Note: the PDK is modified. The flow below ran on IHP SG13G2 with a modified .lib file, in which the cells' delays, pin capacitances and power were randomly rescaled. The results are therefore not those of the original IHP SG13G2. The other PDK files (.lef, .gds, wire RC) are unchanged.

**src/rtl/operand_pkg.sv**
```systemverilog
// Shared widths and select encodings for the ALU operand muxes and BCD converter.
package operand_pkg;

   localparam int DATA_W = 8;
   localparam int BCD_W  = 4;

   typedef enum logic {
      SELA_REG  = 1'b0,
      SELA_ZERO = 1'b1
   } sel_a_t;

   typedef enum logic [1:0] {
      SELB_REG  = 2'b00,
      SELB_IMM  = 2'b01,
      SELB_ZERO = 2'b10,
      SELB_K    = 2'b11
   } sel_b_t;

endpackage

```
**src/rtl/bin2bcd8.sv**
```systemverilog
// Combinational 8-bit binary to three-digit BCD converter (shift-add-3).
module bin2bcd8
   import operand_pkg::*;
(
   input  logic [DATA_W-1:0] i_bin,
   output logic [BCD_W-1:0]  o_hundreds,
   output logic [BCD_W-1:0]  o_tens,
   output logic [BCD_W-1:0]  o_ones
);

   // Scratch layout: [19:16] hundreds, [15:12] tens, [11:8] ones, [7:0] binary.
   logic [19:0] w_scratch;

   always_comb begin
      w_scratch = {12'd0, i_bin};
      for (int i = 0; i < DATA_W; i++) begin
         if (w_scratch[19:16] >= 4'd5) w_scratch[19:16] = w_scratch[19:16] + 4'd3;
         if (w_scratch[15:12] >= 4'd5) w_scratch[15:12] = w_scratch[15:12] + 4'd3;
         if (w_scratch[11:8]  >= 4'd5) w_scratch[11:8]  = w_scratch[11:8]  + 4'd3;
         w_scratch = w_scratch << 1;
      end
   end

   assign o_hundreds = w_scratch[19:16];
   assign o_tens     = w_scratch[15:12];
   assign o_ones     = w_scratch[11:8];

endmodule

```
**src/rtl/operand_mux_bcd.sv**
```systemverilog
// ALU operand-A/B multiplexers plus BCD conversion of the ALU result,
// all outputs registered with a one-cycle latency and synchronous reset.
module operand_mux_bcd
   import operand_pkg::*;
#(
   parameter logic [DATA_W-1:0] MUXB_K = 8'h01
) (
   input  logic              i_clk,
   input  logic              i_rst,
   input  logic [DATA_W-1:0] i_reg_a,
   input  logic              i_sel_a,
   input  logic [DATA_W-1:0] i_reg_b,
   input  logic [DATA_W-1:0] i_imm,
   input  logic [1:0]        i_sel_b,
   input  logic [DATA_W-1:0] i_bin,
   output logic [DATA_W-1:0] o_op_a,
   output logic [DATA_W-1:0] o_op_b,
   output logic [BCD_W-1:0]  o_hundreds,
   output logic [BCD_W-1:0]  o_tens,
   output logic [BCD_W-1:0]  o_ones
);

   logic [DATA_W-1:0] w_op_a;
   logic [DATA_W-1:0] w_op_b;
   logic [BCD_W-1:0]  w_hundreds;
   logic [BCD_W-1:0]  w_tens;
   logic [BCD_W-1:0]  w_ones;

   logic [DATA_W-1:0] r_op_a;
   logic [DATA_W-1:0] r_op_b;
   logic [BCD_W-1:0]  r_hundreds;
   logic [BCD_W-1:0]  r_tens;
   logic [BCD_W-1:0]  r_ones;

   always_comb begin
      w_op_a = i_reg_a;
      if (sel_a_t'(i_sel_a) == SELA_ZERO) w_op_a = '0;
   end

   always_comb begin
      w_op_b = i_reg_b;
      unique case (sel_b_t'(i_sel_b))
         SELB_REG:  w_op_b = i_reg_b;
         SELB_IMM:  w_op_b = i_imm;
         SELB_ZERO: w_op_b = '0;
         SELB_K:    w_op_b = MUXB_K;
         default:   w_op_b = i_reg_b;
      endcase
   end

   bin2bcd8 u_bin2bcd8 (
      .i_bin      (i_bin),
      .o_hundreds (w_hundreds),
      .o_tens     (w_tens),
      .o_ones     (w_ones)
   );

   always_ff @(posedge i_clk) begin
      if (i_rst) begin
         r_op_a     <= '0;
         r_op_b     <= '0;
         r_hundreds <= '0;
         r_tens     <= '0;
         r_ones     <= '0;
      end else begin
         r_op_a     <= w_op_a;
         r_op_b     <= w_op_b;
         r_hundreds <= w_hundreds;
         r_tens     <= w_tens;
         r_ones     <= w_ones;
      end
   end

   assign o_op_a     = r_op_a;
   assign o_op_b     = r_op_b;
   assign o_hundreds = r_hundreds;
   assign o_tens     = r_tens;
   assign o_ones     = r_ones;

endmodule

```
**config.mk**
```make
export PLATFORM = ihp-sg13g2
export DESIGN_NAME = operand_mux_bcd
export DESIGN_NICKNAME = d
export VERILOG_FILES = /design/src/rtl/operand_pkg.sv /design/src/rtl/bin2bcd8.sv /design/src/rtl/operand_mux_bcd.sv
export SDC_FILE = /design/constraint.sdc
export NUM_CORES = 1
export LEC_CHECK = 0
export BUFFER_PORTS_ARGS = -buffer_cell sg13g2_buf_2
export CAP_MARGIN = 20
export CELL_PAD_IN_SITES_DETAIL_PLACEMENT = 0
export CELL_PAD_IN_SITES_GLOBAL_PLACEMENT = 1
export CORE_ASPECT_RATIO = 0.75
export CORE_MARGIN = 35
export CORE_UTILIZATION = 42
export CTS_CLUSTER_DIAMETER = 100
export DETAILED_ROUTE_END_ITERATION = 7
export GPL_ROUTABILITY_DRIVEN = 0
export LIB_FILES = /design/modified/sg13g2_stdcell_typ_1p20V_25C.lib
export PLACE_DENSITY = 0.95
export SLEW_MARGIN = 20
export SYNTH_ARGS = -nofsm -noshare
export SYNTH_HDL_FRONTEND = slang
export SYNTH_SLANG_ARGS = --single-unit
```
**constraint.sdc**
```tcl
create_clock -name i_clk -period 2.16 [get_ports i_clk]
set_input_delay 0.432 -clock i_clk [delete_from_list [all_inputs] [get_ports i_clk]]
set_output_delay 0.432 -clock i_clk [all_outputs]
set_load 0.05 [all_outputs]
```
**ihp-sg13g2_excerpts/config.mk**
```make
# Some lines of ihp-sg13g2/config.mk
# A value set with ?= is a default, which the design's own settings replace.
export DONT_USE_CELLS += \
sg13g2_lgcp_1 \
sg13g2_sighold \
sg13g2_slgcp_1 \
sg13g2_dfrbp_2
export IO_PLACER_V ?= Metal2
export IO_PLACER_H ?= Metal3
export CORE_MARGIN ?= 17.5
export PLACE_DENSITY ?= 0.65
export MIN_ROUTING_LAYER    ?= Metal2
export MAX_ROUTING_LAYER    ?= Metal5
```
**ihp-sg13g2_excerpts/tech.lef**
```lef
# Some lines of ihp-sg13g2/lef/sg13g2_tech.lef
LAYER Metal2
  TYPE ROUTING ;
  DIRECTION VERTICAL ;
  PITCH 0.48 ;
  WIDTH 0.20 ;
END Metal2
LAYER Metal3
  TYPE ROUTING ;
  DIRECTION HORIZONTAL ;
  PITCH 0.42 ;
  WIDTH 0.20 ;
END Metal3
LAYER Metal4
  TYPE ROUTING ;
  DIRECTION VERTICAL ;
  PITCH 0.48 ;
  WIDTH 0.20 ;
END Metal4
LAYER Metal5
  TYPE ROUTING ;
  DIRECTION HORIZONTAL ;
  PITCH 0.42 ;
  WIDTH 0.20 ;
END Metal5
# Some lines of ihp-sg13g2/lef/sg13g2_stdcell.lef
SITE CoreSite
  CLASS CORE ;
  SIZE 0.48 BY 3.78 ;
END CoreSite
```
**ihp-sg13g2_excerpts/setRC.tcl**
```tcl
# Some lines of ihp-sg13g2/setRC.tcl
# kohm/um and pF/um, for estimates until the routed wires are extracted.
set_layer_rc -layer Metal2 -resistance 2.53519E-03 -capacitance 1.69121E-04
set_layer_rc -layer Metal3 -resistance 1.54329E-03 -capacitance 1.82832E-04
set_layer_rc -layer Metal4 -resistance 6.31424E-04 -capacitance 1.66454E-04
set_layer_rc -layer Metal5 -resistance 6.84051E-04 -capacitance 8.57431E-05
set_wire_rc -signal -resistance 2.07259E-03 -capacitance 1.73072E-04
set_wire_rc -clock -resistance 2.48603E-03 -capacitance 1.44812E-04
```
**ihp-sg13g2_excerpts/modified/cells.lib**
```liberty
/* modified .lib (not the original values) */
/* An excerpt, not the whole library; the values are the modified ones that the flow read. Cells:
   for some kinds of gate, the type with the most total area after synthesis (run 1). It also covers
   part of the worst setup path after synthesis (run 1). Some of that path's arcs have their delay
   table, with only the index points near the path's slews and loads. Of an arc's conditions, only
   those that set its delay on the path are kept. Further tables are examples, with their first few
   index points only. Everything else is left out. */
/* /design/modified/sg13g2_stdcell_typ_1p20V_25C.lib (modified) */
library (sg13g2_stdcell_typ_1p20V_25C) {
  delay_model : table_lookup;
  capacitive_load_unit (1,pf);
  leakage_power_unit : "1pW";
  time_unit : "1ns";
  voltage_unit : "1V";
  nom_voltage : 1.2;
  power_lut_template (POWER_7x7ds1) {
    variable_1 : input_transition_time;
    variable_2 : total_output_net_capacitance;
  }
  lu_table_template (TIMING_DELAY_7x7ds1) {
    variable_1 : input_net_transition;
    variable_2 : total_output_net_capacitance;
  }
  power_lut_template (passive_POWER_7x1ds1) {
    variable_1 : input_transition_time;
  }
  cell (sg13g2_a21o_1) {
    area : 12.7008;
    pin (X) {
      direction : "output";
      function : "((A1*A2)+B1)";
      timing () {
        related_pin : "B1";
        timing_sense : positive_unate;
        timing_type : combinational;
        when : "(A1 * !A2)";
        cell_fall (TIMING_DELAY_7x7ds1) {
          index_1 ("0.0186, 0.0966");
          index_2 ("0.001, 0.0234, 0.039");
          values ( \
            "0.0630981, 0.108327, 0.133491", \
            "0.085785, 0.131274, 0.156661" \
          );
        }
      }
    }
    pin (A1) {
      direction : "input";
      capacitance : 0.00260888;
    }
    pin (A2) {
      direction : "input";
      capacitance : 0.00269505;
    }
    pin (B1) {
      direction : "input";
      capacitance : 0.00252636;
    }
  }
  cell (sg13g2_a21oi_1) {
    area : 9.072;
    cell_leakage_power : 167.136;
    pin (Y) {
      direction : "output";
      function : "!((A1*A2)+B1)";
    }
    pin (A1) {
      direction : "input";
      capacitance : 0.00289336;
    }
    pin (A2) {
      direction : "input";
      capacitance : 0.00292751;
    }
    pin (B1) {
      direction : "input";
      capacitance : 0.00276316;
    }
  }
  cell (sg13g2_and2_1) {
    area : 9.072;
    cell_leakage_power : 255.955;
    pin (X) {
      direction : "output";
      function : "(A*B)";
      timing () {
        related_pin : "A";
        timing_sense : positive_unate;
        timing_type : combinational;
        cell_rise (TIMING_DELAY_7x7ds1) {
          index_1 ("0.0186, 0.0966");
          index_2 ("0.001, 0.0234, 0.039");
          values ( \
            "0.0609937, 0.124275, 0.164482", \
            "0.0906082, 0.154785, 0.194922" \
          );
        }
      }
    }
    pin (A) {
      direction : "input";
      capacitance : 0.00279682;
    }
    pin (B) {
      direction : "input";
      capacitance : 0.00278973;
    }
  }
  cell (sg13g2_buf_8) {
    area : 23.5872;
    cell_leakage_power : 1904.9;
    pin (X) {
      direction : "output";
      function : "A";
      timing () {
        related_pin : "A";
        timing_sense : positive_unate;
        timing_type : combinational;
        cell_rise (TIMING_DELAY_7x7ds1) {
          index_1 ("0.0186, 0.0966, 0.174");
          index_2 ("0.001, 0.1872, 0.312");
          values ( \
            "0.0441376, 0.101682, 0.136337", \
            "0.074006, 0.132479, 0.167016", \
            "0.093438, 0.153462, 0.187925" \
          );
        }
      }
    }
    pin (A) {
      direction : "input";
      capacitance : 0.00959367;
    }
  }
  cell (sg13g2_dfrbpq_1) {
    area : 48.9888;
    cell_leakage_power : 1189.5;
    pin (Q) {
      direction : "output";
      function : "IQ";
      timing () {
        related_pin : "CLK";
        timing_sense : non_unate;
        timing_type : rising_edge;
        cell_rise (TIMING_DELAY_7x7ds1) {
          index_1 ("0.0186, 0.0966");
          index_2 ("0.001, 0.0234");
          values ( \
            "0.114108, 0.161736", \
            "0.141535, 0.189582" \
          );
        }
      }
    }
    pin (CLK) {
      direction : "input";
      capacitance : 0.00229883;
      internal_power () {
        rise_power (passive_POWER_7x1ds1) {
          index_1 ("0.0186, 0.0966, 0.174");
          values ( \
            "0.0141399, 0.0136454, 0.0136792" \
          );
        }
      }
    }
    pin (D) {
      direction : "input";
      capacitance : 0.00117828;
    }
    pin (RESET_B) {
      direction : "input";
      capacitance : 0.00422193;
    }
    ff (IQ,IQN) {
      clear : "RESET_B'";
      clocked_on : "CLK";
      next_state : "D";
    }
  }
  cell (sg13g2_inv_1) {
    area : 5.4432;
    cell_leakage_power : 99.5451;
    pin (Y) {
      direction : "output";
      function : "!(A)";
      timing () {
        related_pin : "A";
        timing_sense : negative_unate;
        timing_type : combinational;
        cell_rise (TIMING_DELAY_7x7ds1) {
          index_1 ("0.0186, 0.0966, 0.174");
          index_2 ("0.001, 0.0234");
          values ( \
            "0.0236494, 0.0976314", \
            "0.0458084, 0.146486", \
            "0.0568782, 0.185185" \
          );
        }
      }
    }
    pin (A) {
      direction : "input";
      capacitance : 0.00358431;
    }
  }
  cell (sg13g2_mux2_1) {
    area : 18.144;
    cell_leakage_power : 322.704;
    pin (X) {
      direction : "output";
      function : "(!S*A0)+(S*A1)";
      timing () {
        related_pin : "A1";
        timing_sense : positive_unate;
        timing_type : combinational;
        cell_fall (TIMING_DELAY_7x7ds1) {
          index_1 ("0.0186, 0.0966, 0.174");
          index_2 ("0.001, 0.0234");
          values ( \
            "0.0688654, 0.121955", \
            "0.0913593, 0.14515", \
            "0.108416, 0.163716" \
          );
        }
      }
    }
    pin (A0) {
      direction : "input";
      capacitance : 0.00325324;
    }
    pin (A1) {
      direction : "input";
      capacitance : 0.00337499;
    }
    pin (S) {
      direction : "input";
      capacitance : 0.00590886;
    }
  }
  cell (sg13g2_nand2_1) {
    area : 7.2576;
    cell_leakage_power : 138.93;
    pin (Y) {
      direction : "output";
      function : "!(A*B)";
      timing () {
        related_pin : "A";
        timing_sense : negative_unate;
        timing_type : combinational;
        cell_rise (TIMING_DELAY_7x7ds1) {
          index_1 ("0.0186, 0.0966, 0.174");
          index_2 ("0.001, 0.0234");
          values ( \
            "0.0170385, 0.0651452", \
            "0.0327792, 0.0971347", \
            "0.0406345, 0.122481" \
          );
        }
      }
      internal_power () {
        related_pin : "B";
        rise_power (POWER_7x7ds1) {
          index_1 ("0.0186, 0.0966");
          index_2 ("0.001, 0.0234");
          values ( \
            "0.00191815, 0.00206323", \
            "0.00176814, 0.00192937" \
          );
        }
      }
    }
    pin (A) {
      direction : "input";
      capacitance : 0.00294365;
    }
    pin (B) {
      direction : "input";
      capacitance : 0.00303768;
    }
  }
  cell (sg13g2_nor2_1) {
    area : 7.2576;
    cell_leakage_power : 137.653;
    pin (Y) {
      direction : "output";
      function : "!(A+B)";
    }
    pin (A) {
      direction : "input";
      capacitance : 0.00264539;
    }
    pin (B) {
      direction : "input";
      capacitance : 0.00253958;
    }
  }
  cell (sg13g2_nor2b_2) {
    area : 12.7008;
    pin (Y) {
      direction : "output";
      function : "!(A+!B_N)";
      timing () {
        related_pin : "B_N";
        timing_sense : positive_unate;
        timing_type : combinational;
        cell_rise (TIMING_DELAY_7x7ds1) {
          index_1 ("0.0186, 0.0966");
          index_2 ("0.001, 0.0468, 0.078");
          values ( \
            "0.064417, 0.175465, 0.2491", \
            "0.0955989, 0.206744, 0.280612" \
          );
        }
      }
    }
    pin (A) {
      direction : "input";
      capacitance : 0.00493434;
    }
    pin (B_N) {
      direction : "input";
      capacitance : 0.00233201;
    }
  }
  cell (sg13g2_o21ai_1) {
    area : 9.072;
    cell_leakage_power : 187.427;
    pin (Y) {
      direction : "output";
      function : "!((A1+A2)*B1)";
      timing () {
        related_pin : "B1";
        timing_sense : negative_unate;
        timing_type : combinational;
        when : "(!A1 * A2)";
        cell_fall (TIMING_DELAY_7x7ds1) {
          index_1 ("0.0186, 0.0966");
          index_2 ("0.001, 0.0234");
          values ( \
            "0.0201515, 0.0827779", \
            "0.0338703, 0.108837" \
          );
        }
      }
      internal_power () {
        related_pin : "B1";
        rise_power (POWER_7x7ds1) {
          index_1 ("0.0186, 0.0966");
          index_2 ("0.001, 0.0234, 0.039");
          values ( \
            "0.00243386, 0.00317192, 0.00316097", \
            "0.00221345, 0.00283272, 0.00288872" \
          );
        }
      }
    }
    pin (A1) {
      direction : "input";
      capacitance : 0.00310183;
    }
    pin (A2) {
      direction : "input";
      capacitance : 0.00307335;
    }
    pin (B1) {
      direction : "input";
      capacitance : 0.00295286;
    }
  }
  cell (sg13g2_or2_1) {
    area : 9.072;
    cell_leakage_power : 315.961;
    pin (X) {
      direction : "output";
      function : "(A+B)";
      timing () {
        related_pin : "A";
        timing_sense : positive_unate;
        timing_type : combinational;
        cell_rise (TIMING_DELAY_7x7ds1) {
          index_1 ("0.0186, 0.0966");
          index_2 ("0.001, 0.0234");
          values ( \
            "0.0360747, 0.0782982", \
            "0.0598595, 0.102418" \
          );
        }
      }
    }
    pin (A) {
      direction : "input";
      capacitance : 0.00291312;
    }
    pin (B) {
      direction : "input";
      capacitance : 0.0027106;
    }
  }
  cell (sg13g2_tiehi) {
    area : 7.2576;
    cell_leakage_power : 146.327;
    pin (L_HI) {
      direction : "output";
      function : "1";
    }
  }
  cell (sg13g2_xnor2_1) {
    area : 14.5152;
    cell_leakage_power : 342.79;
    pin (Y) {
      direction : "output";
      function : "!(A^B)";
      timing () {
        related_pin : "A";
        timing_sense : non_unate;
        timing_type : combinational;
        cell_rise (TIMING_DELAY_7x7ds1) {
          index_1 ("0.0186, 0.0966");
          index_2 ("0.001, 0.0234");
          values ( \
            "0.0543961, 0.186415", \
            "0.0819378, 0.218583" \
          );
        }
      }
    }
    pin (A) {
      direction : "input";
      capacitance : 0.00505961;
    }
    pin (B) {
      direction : "input";
      capacitance : 0.00457948;
    }
  }
}
```
# results with the modified .lib
## Word-level counts from Yosys, hierarchy flattened

Index checks and enable logic that the tools add are counted.

- Register bits: 28
- RAM bits: 0
- Memories: 0
- Bits in latches: 0
- ROM bits: 0

- Magnitude comparators: 18
- Multipliers: 0
- Shift operators: 0
- Add/sub/neg operators: 18
- Bitwise logic cells: 0
- Div/mod/pow operators: 0
- Muxes and demuxes: 19
- Reduce and logical (&&, ||, !) cells: 2
- Equality and inequality tests: 3

Operator list:

| kind | number |
|---|---|
| greater-or-equal comparator 4 x 3 -> 1 bit, second input constant | 15 |
| 2-to-1 mux 4 bit | 13 |
| adder 4 x 2 -> 4 bit, second input constant | 11 |
| case mux 8 bit (4 select lines) | 1 |
| 2-to-1 mux 3 bit | 5 |
| adder 3 x 2 -> 3 bit, second input constant | 4 |
| adder 1 x 2 -> 3 bit, second input constant | 3 |
| greater-or-equal comparator 1 x 3 -> 1 bit, second input constant | 3 |
| equality test 2 bit, second input constant | 2 |
| equality test 2 x 1 -> 1 bit, second input constant | 1 |
| logical NOT 2 bit | 1 |
| OR reduction 2 bit | 1 |

## Longest topological paths before layout

Gate-level depths: netlist (run 1).

- Word-level depth: 14
- Mapped depth: 9
- Gate-level depth less buffers: 7

## Hierarchy

A second synthesis (run 1) with hierarchy kept.

- Cell total of the unflattened synthesis: 193
- Area, all modules: 2944.7 sq um

By module, submodules not included:

| module | area each (sq um) | sequential area each (sq um) | instances | cells each |
|---|---|---|---|---|
| operand_mux_bcd | 1818.0 | 1371.7 | 1 | 78 |
| bin2bcd8 | 1126.6 | 0.0 | 1 | 115 |

## Least setup slack after synthesis (run 1)

No wires, ideal clock.

- Path kind: input-to-reg
- From: input i_bin[6]
- To: register r_ones[3] (netlist: o_ones[3])
- Path buffers: 1
- Library setup time: 0.089 ns
- Setup slack: 1.048 ns
- Stages: 8
- Arrival: 1.024 ns
- Path through: buf_8 nor2b_2 a221oi_1 a21o_1 a221oi_1 o21ai_1 mux2_1 nor3_2

- Longest elaborated chain between the ends: 12
- Elaborated cells on any way between the ends: 18

Ends and longest elaborated chain:

| item | line | RTL |
|---|---|---|
| start: declaration | operand_mux_bcd.sv:15 | `input logic [DATA_W-1:0] i_bin,` |
| adder 4 x 2 -> 4 bit / greater-or-equal comparator 4 x 3 -> 1 bit (equally long branches) | bin2bcd8.sv:19 | `if (w_scratch[11:8] >= 4'd5) w_scratch[11:8] = w_scratch[11:8] + 4'd3;` |
| 2-to-1 mux 4 bit (*) | bin2bcd8.sv:19 |  |
| adder 4 x 2 -> 4 bit / greater-or-equal comparator 4 x 3 -> 1 bit (equally long branches) | bin2bcd8.sv:19 |  |
| 2-to-1 mux 4 bit (*) | bin2bcd8.sv:19 |  |
| adder 4 x 2 -> 4 bit / greater-or-equal comparator 4 x 3 -> 1 bit (equally long branches) | bin2bcd8.sv:19 |  |
| 2-to-1 mux 4 bit (*) | bin2bcd8.sv:19 |  |
| greater-or-equal comparator 4 x 3 -> 1 bit / adder 4 x 2 -> 4 bit (equally long branches) | bin2bcd8.sv:19 |  |
| 2-to-1 mux 4 bit (*) | bin2bcd8.sv:19 |  |
| adder 4 x 2 -> 4 bit / greater-or-equal comparator 4 x 3 -> 1 bit (equally long branches) | bin2bcd8.sv:19 |  |
| 2-to-1 mux 4 bit (*) | bin2bcd8.sv:19 |  |
| adder 4 x 2 -> 4 bit / greater-or-equal comparator 4 x 3 -> 1 bit (equally long branches) | bin2bcd8.sv:19 |  |
| 2-to-1 mux 4 bit (*) | bin2bcd8.sv:19 |  |
| end signal: assignment | operand_mux_bcd.sv:70 | `r_ones <= w_ones;` |
| end: declaration | operand_mux_bcd.sv:33 | `logic [BCD_W-1:0] r_ones;` |

Mark *: on every way between the ends. The rest lies on a longest branch, timed or not.
A chain may end at the register's enable or synchronous reset.

## Final worst setup path (run 1)

- From: input i_bin[3]
- To: register r_ones[1] (netlist: o_ones[1])

- Longest elaborated chain between the ends: 6
- Elaborated cells on any way between the ends: 8

Ends and longest elaborated chain:

| item | line |
|---|---|
| adder 4 x 2 -> 4 bit / greater-or-equal comparator 4 x 3 -> 1 bit (equally long branches) | bin2bcd8.sv:19 |
| 2-to-1 mux 4 bit (*) | bin2bcd8.sv:19 |
| adder 4 x 2 -> 4 bit / greater-or-equal comparator 4 x 3 -> 1 bit (equally long branches) | bin2bcd8.sv:19 |
| 2-to-1 mux 4 bit (*) | bin2bcd8.sv:19 |
| greater-or-equal comparator 4 x 3 -> 1 bit (*) | bin2bcd8.sv:19 |
| 2-to-1 mux 4 bit (*) | bin2bcd8.sv:19 |

Marked as above.

## The excerpt's cells in the synthesized netlist (run 1)

Instances and area:

| cell type | number | area of all instances (sq um) |
|---|---|---|
| dfrbpq_1 | 26 | 1273.7 |
| o21ai_1 | 20 | 181.4 |
| nand2_1 | 20 | 145.2 |
| and2_1 | 15 | 136.1 |
| a21oi_1 | 14 | 127.0 |
| nor2_1 | 11 | 79.8 |
| mux2_1 | 4 | 72.6 |
| buf_8 | 3 | 70.8 |
| xnor2_1 | 3 | 43.5 |
| a21o_1 | 3 | 38.1 |
| inv_1 | 6 | 32.7 |
| or2_1 | 3 | 27.2 |
| nor2b_2 | 2 | 25.4 |
| tiehi | 1 | 7.3 |
| other types (16) | 70 | 713.0 |
| all cells | 201 | 2973.7 |

## Cell delays on the worst setup path before layout (run 1)

No wires, ideal clock.

- Path kind: input-to-reg
- Arrival at the input port: 0.4320 ns

Arcs:

| cell type | arc | edge in and out | slew at the input (ns) | fanout | output load (pF) | cell delay (ns) |
|---|---|---|---|---|---|---|
| buf_8 | A->X | rise->rise | 0.0000 | 9 | 0.0316 | 0.0464 |
| nor2b_2 | B_N->Y | rise->rise | 0.0224 | 6 | 0.0175 | 0.1058 |
| a221oi_1 | A2->Y | rise->fall | 0.0734 | 1 | 0.0025 | 0.0597 |
| a21o_1 | B1->X | fall->fall | 0.0471 | 1 | 0.0028 | 0.0751 |
| a221oi_1 | A2->Y | fall->rise | 0.0192 | 1 | 0.0030 | 0.0959 |
| o21ai_1 | B1->Y | rise->fall | 0.0772 | 4 | 0.0111 | 0.0628 |
| mux2_1 | A1->X | fall->fall | 0.0557 | 1 | 0.0050 | 0.0891 |
| nor3_2 | B->Y | fall->rise | 0.0300 | 1 | 0.0012 | 0.0566 |

- Arrival: 1.0235 ns
- Required time: 2.0710 ns
- Setup slack: 1.0475 ns

# results with the modified .lib
==> summary by stage, run 1 <==
Timing
The maximum frequency from static timing analysis is approximately 0.75 GHz. The routed design could run at a clock period as short as approximately 1.3 ns. The worst hold margin is 0.3979 ns. Setup repair after global routing left no endpoint under its margin. At the pin with the least slew margin, the transition time is 0.2643 ns.

The number of pins exceeding their max-slew limit in the final report is 0. The max-fanout violation count was 0. The post-layout worst setup margin is ~0.83 ns. The total count of hold-check failures in the final report came to 0. The sum of negative setup slack is 0 ns. In the finished design, the share of the clock period the worst path needs comes to 61.43%. The max-slew headroom at the worst pin is about nine tenths. The number of setup violations in the final report is 0.

Synth
In the synthesized netlist the dominant register cell turns out to be dfrbpq_1. Counting every instance in the synthesized netlist gives 201. The share of synthesized area occupied by flip-flops and latches is 42.83%. In this run the mean area of a mapped cell was 14.80 sq um.

The distinct cell type count of the synthesized netlist is 30. For this run, the number of Yosys warnings is 1. The synthesized design contains 26 register bits. The synthesized area is between 2000 and 3000 sq um.

Routing
After detailed routing, the average wire length per cell comes to around 26 microns. The post-route antenna net violation count is 0. The number of optimization iterations in the first detailed-route pass is 4.

In the routed design, unresolved DRC markers number 0. Summed over all nets, wire length on Metal3 after detailed routing comes to 3311 microns. The DRC violation total after the first TritonRoute iteration is 138. In the detailed route, the total length drawn on Metal4 is roughly 66 microns.

The routed layout has approximately 1.6k vias. For this block, the routed nets add up to 7641 microns of wire. Using the TritonRoute via totals, the vias-per-cell ratio works out to between 5 and 6. After detailed routing, the wire length on Metal2 is approximately 4300 microns.

Floorplanning
The initial cell density of the core is 45.08%. The number of ports placed on the die boundary is 65. For this floorplan the total number of well-tap instances is 0. The number of cell rows is 18.

The die outline height is between 100 and 150 microns. The floorplan step defined a core boundary enclosing ~6600 sq um. In this run the horizontal extent of the chip is ~170 microns. The full die area is 23880 sq um.

Worst setup path
The cell with the largest stage delay on the worst path is xor2_1. The largest stage delay on the critical path is 0.20 ns. The worst setup path is launched from a primary input. The number of logic stages on the critical path including buffering is 9. The arrival time at the worst endpoint is around 1.4 ns. STA classifies the critical path endpoint as a flip-flop. On the critical path the largest part of the delay comes from buffers and inverters.

The type of the worst setup path is primary input to flip-flop. Data on the critical path is required at its endpoint by between 2 and 2.5 ns. The critical path goes through buf_2 > buf_1 > buf_1 > xor2_1 > mux2_1 > a221oi_1 > mux2_1 > and2_1 > a221oi_1.

The number of buffers and inverters on the critical path is 3. Of all nets on the critical path, the largest fanout is 8.

GRT
Entering global routing, the biggest net connects 9 pins. Summed over all layers, the global routing overflow is 0. The number of global-route vias before repair is roughly 1.6k. Across every metal layer, demand over resource in global routing totals under 10%. The first global-routing pass estimated 11260 microns of wire.

The initial antenna violation count is 0.

Run
The tool flagged a number of max-cap violations equal to 0.

Placed design
The count of buffers added on input and output ports is 62. The number of placed instances, taps included is 289. Prior to clock tree synthesis, the placed netlist has a worst setup slack of a little under 0.7 ns. The half-perimeter wire length after detailed placement is about 6500 microns. The standard cell area after detailed placement is 3665 sq um.

Hold path
The worst hold path passes through 2 cells. The type of the most critical hold path is primary input to flip-flop.

CTS
In this run the post-CTS setup repair buffer count came out at 0. Buffers inserted during clock tree synthesis total 5. The buffer levels on the longest clock path is 2. The CTS tree is built. The post-cts repair resize count is 0.

The tree built by TritonCTS fans out to 26 sinks. The H-tree was split into 2 levels. Hold repair after CTS inserted 0 buffers. In this run the clock root is driven by a buf_4. The clock slew seen by the registers of the worst setup and hold paths is ~0.030 ns.

Final layout
The area added between synthesis and finish is 26.17%. The final layout contains 333 nets. The most frequent standard cell in the layout excluding fill and tap cells is buf_2. The count of non-filler cells in the finished layout is 296. After routing the design area is 3752 sq um.

The number of diodes is 0. The top cell types in the final layout, fill and taps aside, are 62 x buf_2, 26 x dfrbpq_1, 26 x tiehi. In the final layout, the share of cells above drive strength 1 is 24.32%.

Power
The leakage dissipation is 467.2 nW. VDD sags by at most 2.441 mV. The ratio of total power to cell area is about 360 nW/um^2.

Status
The flow ran to the end, and the final reports show no timing, DRC or antenna violations.
[sequential cells by signal, indices dropped and copies added, names as in the netlist]
register,count
o_op_a,8
o_op_b,8
o_ones,4
o_tens,4
o_hundreds,2
[final timing paths]
path,to,startpoint
worst min-delay path,o_ones[0],i_bin[0]
worst max-delay path,o_ones[1],i_bin[3]
[cell type report]
class / count / area [sq um]
tie: 28 / 203.2
fill: 390 / 2845
clock buffer: 7 / 87.09
multi-input combinational: 152 / 1484
timing repair buffer: 77 / 671.3
inverter: 6 / 32.66
sequential: 26 / 1274
[power by group]
part | internal (mW) | switching (mW) | total, mW
Sequential | 0.873 | 0.00400 | 0.877
Combinational | 0.102 | 0.135 | 0.236
Clock | 0.135 | 0.0906 | 0.226
[Yosys cell counts, types with 3 or more instances]
master / number / area [sq um]
or2_1: 3 / 27.22
inv_1: 6 / 32.66
mux2_1: 4 / 72.58
buf_1: 9 / 65.32
nand3b_1: 4 / 50.80
a221oi_1: 8 / 116.1
a21oi_1: 14 / 127.0
and2_1: 15 / 136.1
o21ai_1: 20 / 181.4
a21o_1: 3 / 38.10
nand2_1: 20 / 145.2
dfrbpq_1: 26 / 1274
nor2b_1: 6 / 54.43
nand2b_1: 14 / 127.0
nand3_1: 7 / 63.50
buf_8: 3 / 70.76
xnor2_1: 3 / 43.55
nor3_1: 8 / 72.58
nor2_1: 11 / 79.83
[cell families (layout without fill, tap and decap cells)]
| family | Yosys count | in the layout | synth area share [%] |
|---|---|---|---|
| xor gates and xnor gates | 5 | 5 | 2.441 |
| AOI/OAI and AO/OA | 47 | 47 | 16.29 |
| other | 2 | 28 | 0.4881 |
| buffers and inverters | 21 | 90 | 6.773 |
| DFF | 26 | 26 | 42.83 |
| and+or+nand+nor | 96 | 96 | 28.74 |
| muxes | 4 | 4 | 2.441 |
[layer usage]
layer / GRT usage, % / part of all wire, % / vias up
Metal5: 0 / 0 / -
Metal4: 0 / 0.86 / 0
Metal3: 6.647 / 43 / 11
Metal2: 10.70 / 56 / 707
Metal1: - / - / 864
[per-stage QoR]
step                total power [mW]  util (%)
floorplan                      1.045         -
global placement               1.118     55.56
CTS                            1.349     56.88
global route                   1.380     56.88
finish                         1.340     56.88
detailed placement             1.120     55.56
Power figures use the tool's default switching activity.
==> inputs of run 2 (changes only) <==
Settings changed: ABC_AREA set to 1, CORE_UTILIZATION 42 to 36, PLACE_DENSITY 0.95 to 0.92.
Clock period 2.16 ns to 1.3 ns, I/O delays scaled along.
# results with the modified .lib
==> run 2 against run 1 <==
  * Combinational power increased by 94%
  * Cell count down 12%
  * Global-route usage fell by 0.74 points
  * Critical path type unchanged
  * Critical endpoint unchanged
  * Largest cell class is now registers
==> summary by stage, run 2 <==
GRT
The initial antenna violation count is 0 (unchanged). The maximum number of pins on one net before global-route repair is 9 (unchanged). The global routing's busiest layer is Metal2 (unchanged). The overall routing resource usage is 3.484% (was 4.220%).

The global-route congestion overflow total was 0 (unchanged). The routing usage on Metal3 is 5.995% (was 6.647%). The global routing Metal2 resource utilization came to 8.140% (was 10.70%). The Metal4 track demand over resource in global routing is 0% (unchanged). The number of global-route vias before repair is 1304 (was 1644). The wire length of the first global-routing pass came to 8510 microns (was 11260 microns).

Placed design
The half-perimeter wire length after detailed placement came to 5321 microns (was 6516 microns). The number of placed instances, taps included is 251 (was 289). The count of buffers inserted at the top-level ports was 62 (unchanged).

Routing
The routed via count divided by cell count was 4.651 (was 5.345). The post-detailed-route DRC marker count is 0 (unchanged). The via total after detailed routing is 1214 (was 1582). The final wirelength is 6136 microns (was 7641 microns). The number of optimization iterations in the first detailed-route pass is 4 (unchanged).

The post-detailed-route wirelength per cell is 23.51 microns (was 25.81 microns). The DRC violation total after the first TritonRoute iteration is 58 (was 138). The post-route antenna net violation count is 0 (unchanged).

Worst setup path
The kind of launch point of the worst setup path is a primary input (unchanged). The kind of end point of the critical path is a flip-flop (unchanged). The type of the worst setup path is primary input to flip-flop (unchanged). The arrival time at the worst endpoint is 1.28 ns (was 1.38 ns). The required time at the endpoint of the critical path is 1.36 ns (was 2.22 ns). The biggest fanout along the worst timing path came to 4 (was 8).

Final layout
The number of diodes was 0 (unchanged). The count of non-filler cells in the finished layout is 261 (was 296). The area added between synthesis and finish was 44.76% (was 26.17%). The fill cell instance count of the final layout is 342 (was 390). The utilization after layout is 56.87% (was 56.88%). Highest-count cells in the layout ignoring fill and taps: 60 x buf_2, 26 x dfrbpq_1, 26 x tiehi (was 62 x buf_2, 26 x dfrbpq_1, 26 x tiehi). The number of nets in the finished design is 298 (was 333). The most frequent standard cell in the layout excluding fill and tap cells is buf_2 (unchanged). The fraction of final layout cells sized beyond drive strength 1 is 33.72% (was 24.32%).

Floorplanning
The horizontal die dimension was 163.1 microns (was 167.2 microns). The number of cell rows came to 17 (was 18). The number of ports placed on the die boundary is 65 (unchanged). The number of tapcells is 0 (unchanged). The full die area came to 22800 sq um (was 23880 sq um). The die outline height is 139.8 microns (was 142.9 microns). The initial cell density of the core is 39.29% (was 45.08%). The area of the core region was 5953 sq um (was 6597 sq um).

Timing
The slew at the pin closest to its max-slew limit is 0.2326 ns (was 0.2643 ns). The worst hold margin is 0.2251 ns (was 0.3979 ns). The max-fanout violation count is 0 (unchanged). The number of pins exceeding their max-slew limit in the final report is 0 (unchanged). The number of setup violations in the final report is 0 (unchanged).

The maximum frequency from static timing analysis is between 0.8 and 0.9 GHz. The final critical path takes up a little over nine tenths of the cycle. The smallest clock period supported by the final layout is computed as 1.219 ns.

The max-slew headroom at the worst pin came to 90.72% (was 89.46%). The total count of hold-check failures in the final report was 0 (unchanged).

Synth
The gate count after technology mapping is 149 (was 201). The synthesized area came to 2339 sq um (was 2974 sq um). The number of synthesis warnings was 1 (unchanged). The mean area per synthesized cell is 15.70 sq um (was 14.80 sq um). The most frequent cell after synthesis was dfrbpq_1 (unchanged). The mux share of post-synthesis cell area is 0% (was 2.441%).

The distinct cell type count of the synthesized netlist was 22 (was 30). Most frequent cells after synthesis: 26 x dfrbpq_1, 16 x inv_1, 15 x nor2_1, 11 x nor2b_1 (was 26 x dfrbpq_1, 20 x nand2_1, 20 x o21ai_1, 15 x and2_1). The fraction of the mapped netlist area in compound gates was 13.80% (was 16.29%). The biggest area consumer among synthesized cells is dfrbpq_1 (unchanged). The xor/xnor share of the synthesized area was 0% (was 2.441%). The share of Yosys cell area claimed by the top area cell type is 54.47% (was 42.83%).

The post-synthesis simple-gate area fraction is 24.75% (was 28.74%). The post-synthesis register bit count is 26 (unchanged). The largest family of logic cells by synthesized area was simple AND/OR/NAND/NOR gates (unchanged). The predominant post-synthesis flop cell was dfrbpq_1 (unchanged).

The share of synthesized area occupied by flip-flops and latches is 54.47% (was 42.83%). Most area-consuming cells after synthesis: dfrbpq_1 54%, nor2_1 4.7%, nor2b_1 4.3%, a22oi_1 4.2%, a21oi_1 3.9% (was dfrbpq_1 43%, o21ai_1 6.1%, nand2_1 4.9%, and2_1 4.6%, a21oi_1 4.3%).

CTS
The clock slew seen by the registers of the worst setup and hold paths is 0.03 ns (about the same). The count of clock tree sinks is 26 (unchanged). The cell at the root of the clock tree is buf_4 (unchanged).

The buffer levels on the longest clock path is 2 (unchanged). The CTS tree is built (unchanged). The total CTS buffers is 5 (unchanged). The deepest level of the CTS H-tree is 2 (unchanged).

Hold path
The type of the most critical hold path is primary input to flip-flop (unchanged).

Power
The leakage dissipation came to 440.7 nW (was 467.2 nW). The worst IR drop on VDD came to 4.527 mV (was 2.441 mV). The ratio of total power to cell area was 685.3 nW/um^2 (was 357.1 nW/um^2).

The power after layout is 2.320 mW (was 1.340 mW).

Run
The number of max-capacitance violations reported was 0 (unchanged).

Status
Result of the run: completed (unchanged).
## run 2: changes by cell type in the layout (fill, tap and decap cells not counted), moves of 6 or more
cell and change:
a21oi_1 -6, a221oi_1 -8, a22oi_1 +7, and2_1 -15
inv_1 +10, nand2_1 -10, nand2_2 +8, nand2b_1 -8
nor3_1 -8, o21ai_1 -10
## run 2: power breakdown
group          internal, mW  switching [mW]
clock network         0.225           0.152
logic                 0.202           0.257
registers              1.48         0.00893
## run 2: kinds of logic after synthesis
family,Yosys count
buffers and inverters,24
and+or+nand+nor,65
other,2
AOI/OAI and AO/OA,32
DFF,26
## run 2: metal layers
metal / part of all wire [%] / routed length, microns / up-vias
Metal1: - / - / 701
Metal5: 0 / 0 / -
Metal2: 51 / 3113 / 501
Metal4: 1.3 / 77 / 0
Metal3: 48 / 2944 / 12
## run 2: what timing repair did
action | 4_1_cts | 5_1_grt
endpoints found under the hold margin | 0 | 0
setup buffers | 0 | 3
setup endpoints to repair | 0 | 5
resized for setup | 0 | 9
hold buffers | 0 | 0
## run 2: layout make-up
class	instances	area, sq um	share of cell area [%]
Clock buffer	7	87.09	2.572
Timing Repair Buffer	83	782.0	23.10
Tie cell	28	203.2	6.002
Sequential cell	26	1274	37.62
Inverter	20	127.0	3.751
Multi-Input combinational cell	97	912.6	26.96
## run 2: critical path, cell delays in order
cell	delay, ns
buf_16	0.04
inv_8	0.02
nand2_2	0.03
a21oi_2	0.04
o21ai_1	0.11
nand2_1	0.05
nand2_1	0.04
nand3_1	0.07
nand2_2	0.05
a21oi_2	0.04
o21ai_1	0.11
nand2_2	0.08
a21oi_2	0.04
o21ai_1	0.07
inv_1	0.06
buf_1	0.06
nand3_1	0.06
a21oi_2	0.05
## run 2: path summary, 6_finish.rpt
path	start	endpoint	slack, ns	cells after the start
min	i_bin[0]	o_ones[0]	0.23	2
max	i_bin[5]	o_ones[1]	0.08	18
## run 2: stage by stage
| stage | area (sq um) | setup TNS (ns) | worst slack, ns |
|---|---|---|---|
| 3_5_place_dp | 3192 | -0.3227 | -0.07369 |
| 5_1_grt | 3386 | -0.05359 | -0.03364 |
| 6_report | 3386 | 0 | 0.08056 |
| 4_1_cts | 3279 | 0 | 0.08280 |
| 2_1_floorplan | 2527 | 0 | 0.07511 |
| 3_3_place_gp | 3192 | -0.1719 | -0.04329 |
==> inputs of run 3 (changes only) <==
Settings changed: BUFFER_PORTS_ARGS -buffer_cell sg13g2_buf_2 to -buffer_cell sg13g2_buf_4, CAP_MARGIN 20 to 15.
# results with the modified .lib
==> run 3 against run 2 <==
  * Design area increased by 10%
  * Clock power decreased by 2%
  * Clock-buffer cell count unchanged
  * Wire length increased by 4.0%
  * Sequential power about the same
  * Utilization increased by 5.8 points
  * Largest cell class unchanged
  * Highest routed layer unchanged
==> summary by stage, run 3 (same netlist as run 2, synthesis figures left out) <==
GRT
The initial antenna violation count is 0 (unchanged). The wire length of the first global-routing pass is 8784 microns (was 8510 microns). The global-route congestion overflow total is 0 (unchanged). The number of global-route vias before repair is 1237 (was 1304).

The maximum number of pins on one net before global-route repair is 9 (unchanged). The overall routing resource usage came to 3.604% (was 3.484%).

Floorplanning
The number of tapcells came to 0 (unchanged). The number of ports placed on the die boundary came to 65 (unchanged). The die outline height is 139.8 microns (unchanged). The full die area is 22800 sq um (unchanged). The number of cell rows is 17 (unchanged). The initial cell density of the core came to 39.29% (unchanged). The area of the core region was 5953 sq um (unchanged).

The horizontal die dimension came to 163.1 microns (unchanged).

Timing
The number of pins exceeding their max-slew limit in the final report was 0 (unchanged). Setup repair after global routing could not meet its margin everywhere. The worst hold margin is 0.2156 ns (was 0.2251 ns). The total count of hold-check failures in the final report is 0 (unchanged). The max-slew headroom at the worst pin is 90.85% (was 90.72%). The final worst-path cycle share was 95.91% (was 93.80%). The clock period minus final worst setup slack is 1.247 ns (was 1.219 ns).

The number of setup violations in the final report is 0 (unchanged). The maximum frequency from static timing analysis is 0.8020 GHz (was 0.8201 GHz). The slew at the pin closest to its max-slew limit was 0.2295 ns (was 0.2326 ns). The max-fanout violation count is 0 (unchanged).

Status
Result of the run: completed (unchanged).

CTS
The count of clock tree sinks is 26 (unchanged). The clock slew seen by the registers of the worst setup and hold paths is 0.03 ns (about the same). The buffer levels on the longest clock path is 2 (unchanged). The hold buffer count at cts is 0 (unchanged). The total CTS buffers is 5 (unchanged). The CTS tree is built (unchanged). The cell at the root of the clock tree is buf_4 (unchanged).

The deepest level of the CTS H-tree was 2 (unchanged).

Routing
The Metal4 routed wirelength came to 98 microns (was 77 microns). The number of optimization iterations in the first detailed-route pass is 4 (unchanged). The wire length on Metal2 was 3130 microns (was 3113 microns). The via total after detailed routing is 1268 (was 1214). The post-detailed-route DRC marker count came to 0 (unchanged). The post-detailed-route wirelength per cell is 24.17 microns (was 23.51 microns). The Metal3 wirelength from detailed routing came to 3151 microns (was 2944 microns). The DRC violation total after the first TritonRoute iteration is 52 (was 58). The final wirelength is 6380 microns (was 6136 microns). The routed via count divided by cell count was 4.803 (was 4.651).

The post-route antenna net violation count came to 0 (unchanged).

Worst setup path
The kind of launch point of the worst setup path is a primary input (unchanged). The biggest fanout along the worst timing path is 4 (unchanged). Chain of cells forming the critical path: buf_16 > inv_8 > nand2_2 > a21oi_2 > o21ai_1 > nand2_1 > nand2_2 > nand3_1 > nand2_2 > nand2_2 > nand2_2 > nand3_1 > nand2_2 > a21oi_2 > o21ai_1 > inv_1 > nand2_1 > and3_1 (was buf_16 > inv_8 > nand2_2 > a21oi_2 > o21ai_1 > nand2_1 > nand2_1 > nand3_1 > nand2_2 > a21oi_2 > o21ai_1 > nand2_2 > a21oi_2 > o21ai_1 > inv_1 > buf_1 > nand3_1 > a21oi_2).

The required time at the endpoint of the critical path is 1.36 ns (about the same). The arrival time at the worst endpoint was 1.31 ns (was 1.28 ns). The cell family contributing the most delay on the critical path is simple AND/OR/NAND/NOR gates (was compound AO/OA/AOI/OAI gates).

The dominant cell type by count on the critical path was nand2_2 (was a21oi_2). The cell with the largest stage delay on the worst path is o21ai_1 (unchanged). The largest stage delay on the critical path is 0.12 ns (was 0.11 ns).

The kind of end point of the critical path is a flip-flop (unchanged). The combined buffer and inverter count along the critical path came to 3 (was 4). The type of the worst setup path was primary input to flip-flop (unchanged).

Placed design
The half-perimeter wire length after detailed placement is 5420 microns (was 5321 microns). The count of buffers inserted at the top-level ports was 62 (unchanged).

Hold path
The type of the most critical hold path is primary input to flip-flop (unchanged).

Final layout
Highest-count cells in the layout ignoring fill and taps: 64 x buf_4, 26 x dfrbpq_1, 26 x tiehi (was 60 x buf_2, 26 x dfrbpq_1, 26 x tiehi). The number of diodes is 0 (unchanged). The fill cell instance count of the final layout is 312 (was 342). The utilization after layout is 62.66% (was 56.87%). The area added between synthesis and finish is 59.50% (was 44.76%). The most frequent standard cell in the layout excluding fill and tap cells was buf_4 (was buf_2). The fraction of final layout cells sized beyond drive strength 1 is 33.33% (was 33.72%). The number of nets in the finished design is 301 (was 298).

Run
The number of max-capacitance violations reported was 0 (unchanged).

Power
The worst IR drop on VDD is 4.108 mV (was 4.527 mV). The leakage dissipation was 415.5 nW (was 440.7 nW). The ratio of total power to cell area is 640.2 nW/um^2 (was 685.3 nW/um^2).
## run 3: cell types whose count changed in the layout (fill, tap and decap cells not counted)
cell and delta:
a21oi_1 +1, a21oi_2 -1, buf_1 +3, buf_2 -59
buf_4 +59, inv_2 -1, inv_4 +1, nand2_1 -1
nand2_2 +1
## run 3: metrics by stage
stage          setup WS (ns)  total power, mW  area (sq um)  TNS, ns  instances
5_1_grt             -0.04310            2.470          3730  -0.1781        264
4_1_cts              0.06099            2.378          3609        0        257
3_3_place_gp        -0.05739            1.998          3522  -0.2035        250
3_5_place_dp        -0.09534            2.003          3522  -0.4219        250
6_report             0.05311            2.388          3730        0        264
2_1_floorplan        0.07511            1.760          2527        0        175
## run 3: final timing paths
check | start | endpoint | cells past startpoint
max | i_bin[5] | o_ones[3] | 18
min | i_rst | o_tens[1] | 2
## run 3: cell type report
type	instances	area [sq um]	share of cell area [%]
Sequential cell	26	1274	34.14
Multi-Input combinational cell	97	910.8	24.42
Inverter	20	130.6	3.502
Tie cell	28	203.2	5.447
Clock buffer	7	87.09	2.335
Timing Repair Buffer	86	1125	30.16
## run 3: metal layers
| metal | up-vias | part of all wire [%] | GRT usage, % |
|---|---|---|---|
| Metal1 | 700 | - | - |
| Metal2 | 549 | 49 | 8.275 |
| Metal3 | 19 | 49 | 6.318 |
| Metal4 | 0 | 1.5 | 0 |
| Metal5 | - | 0 | 0 |
## run 3: repair_timing
item	4_1_cts	5_1_grt
gates resized for setup	0	9
setup buffers	0	7
endpoints found under the setup margin	0	7
endpoints found under the hold margin	0	0
## run 3: where the power goes
part	switching (mW)	internal [mW]	total (mW)
registers	0.0113	1.48	1.49
logic	0.262	0.269	0.531
clock network	0.145	0.224	0.370
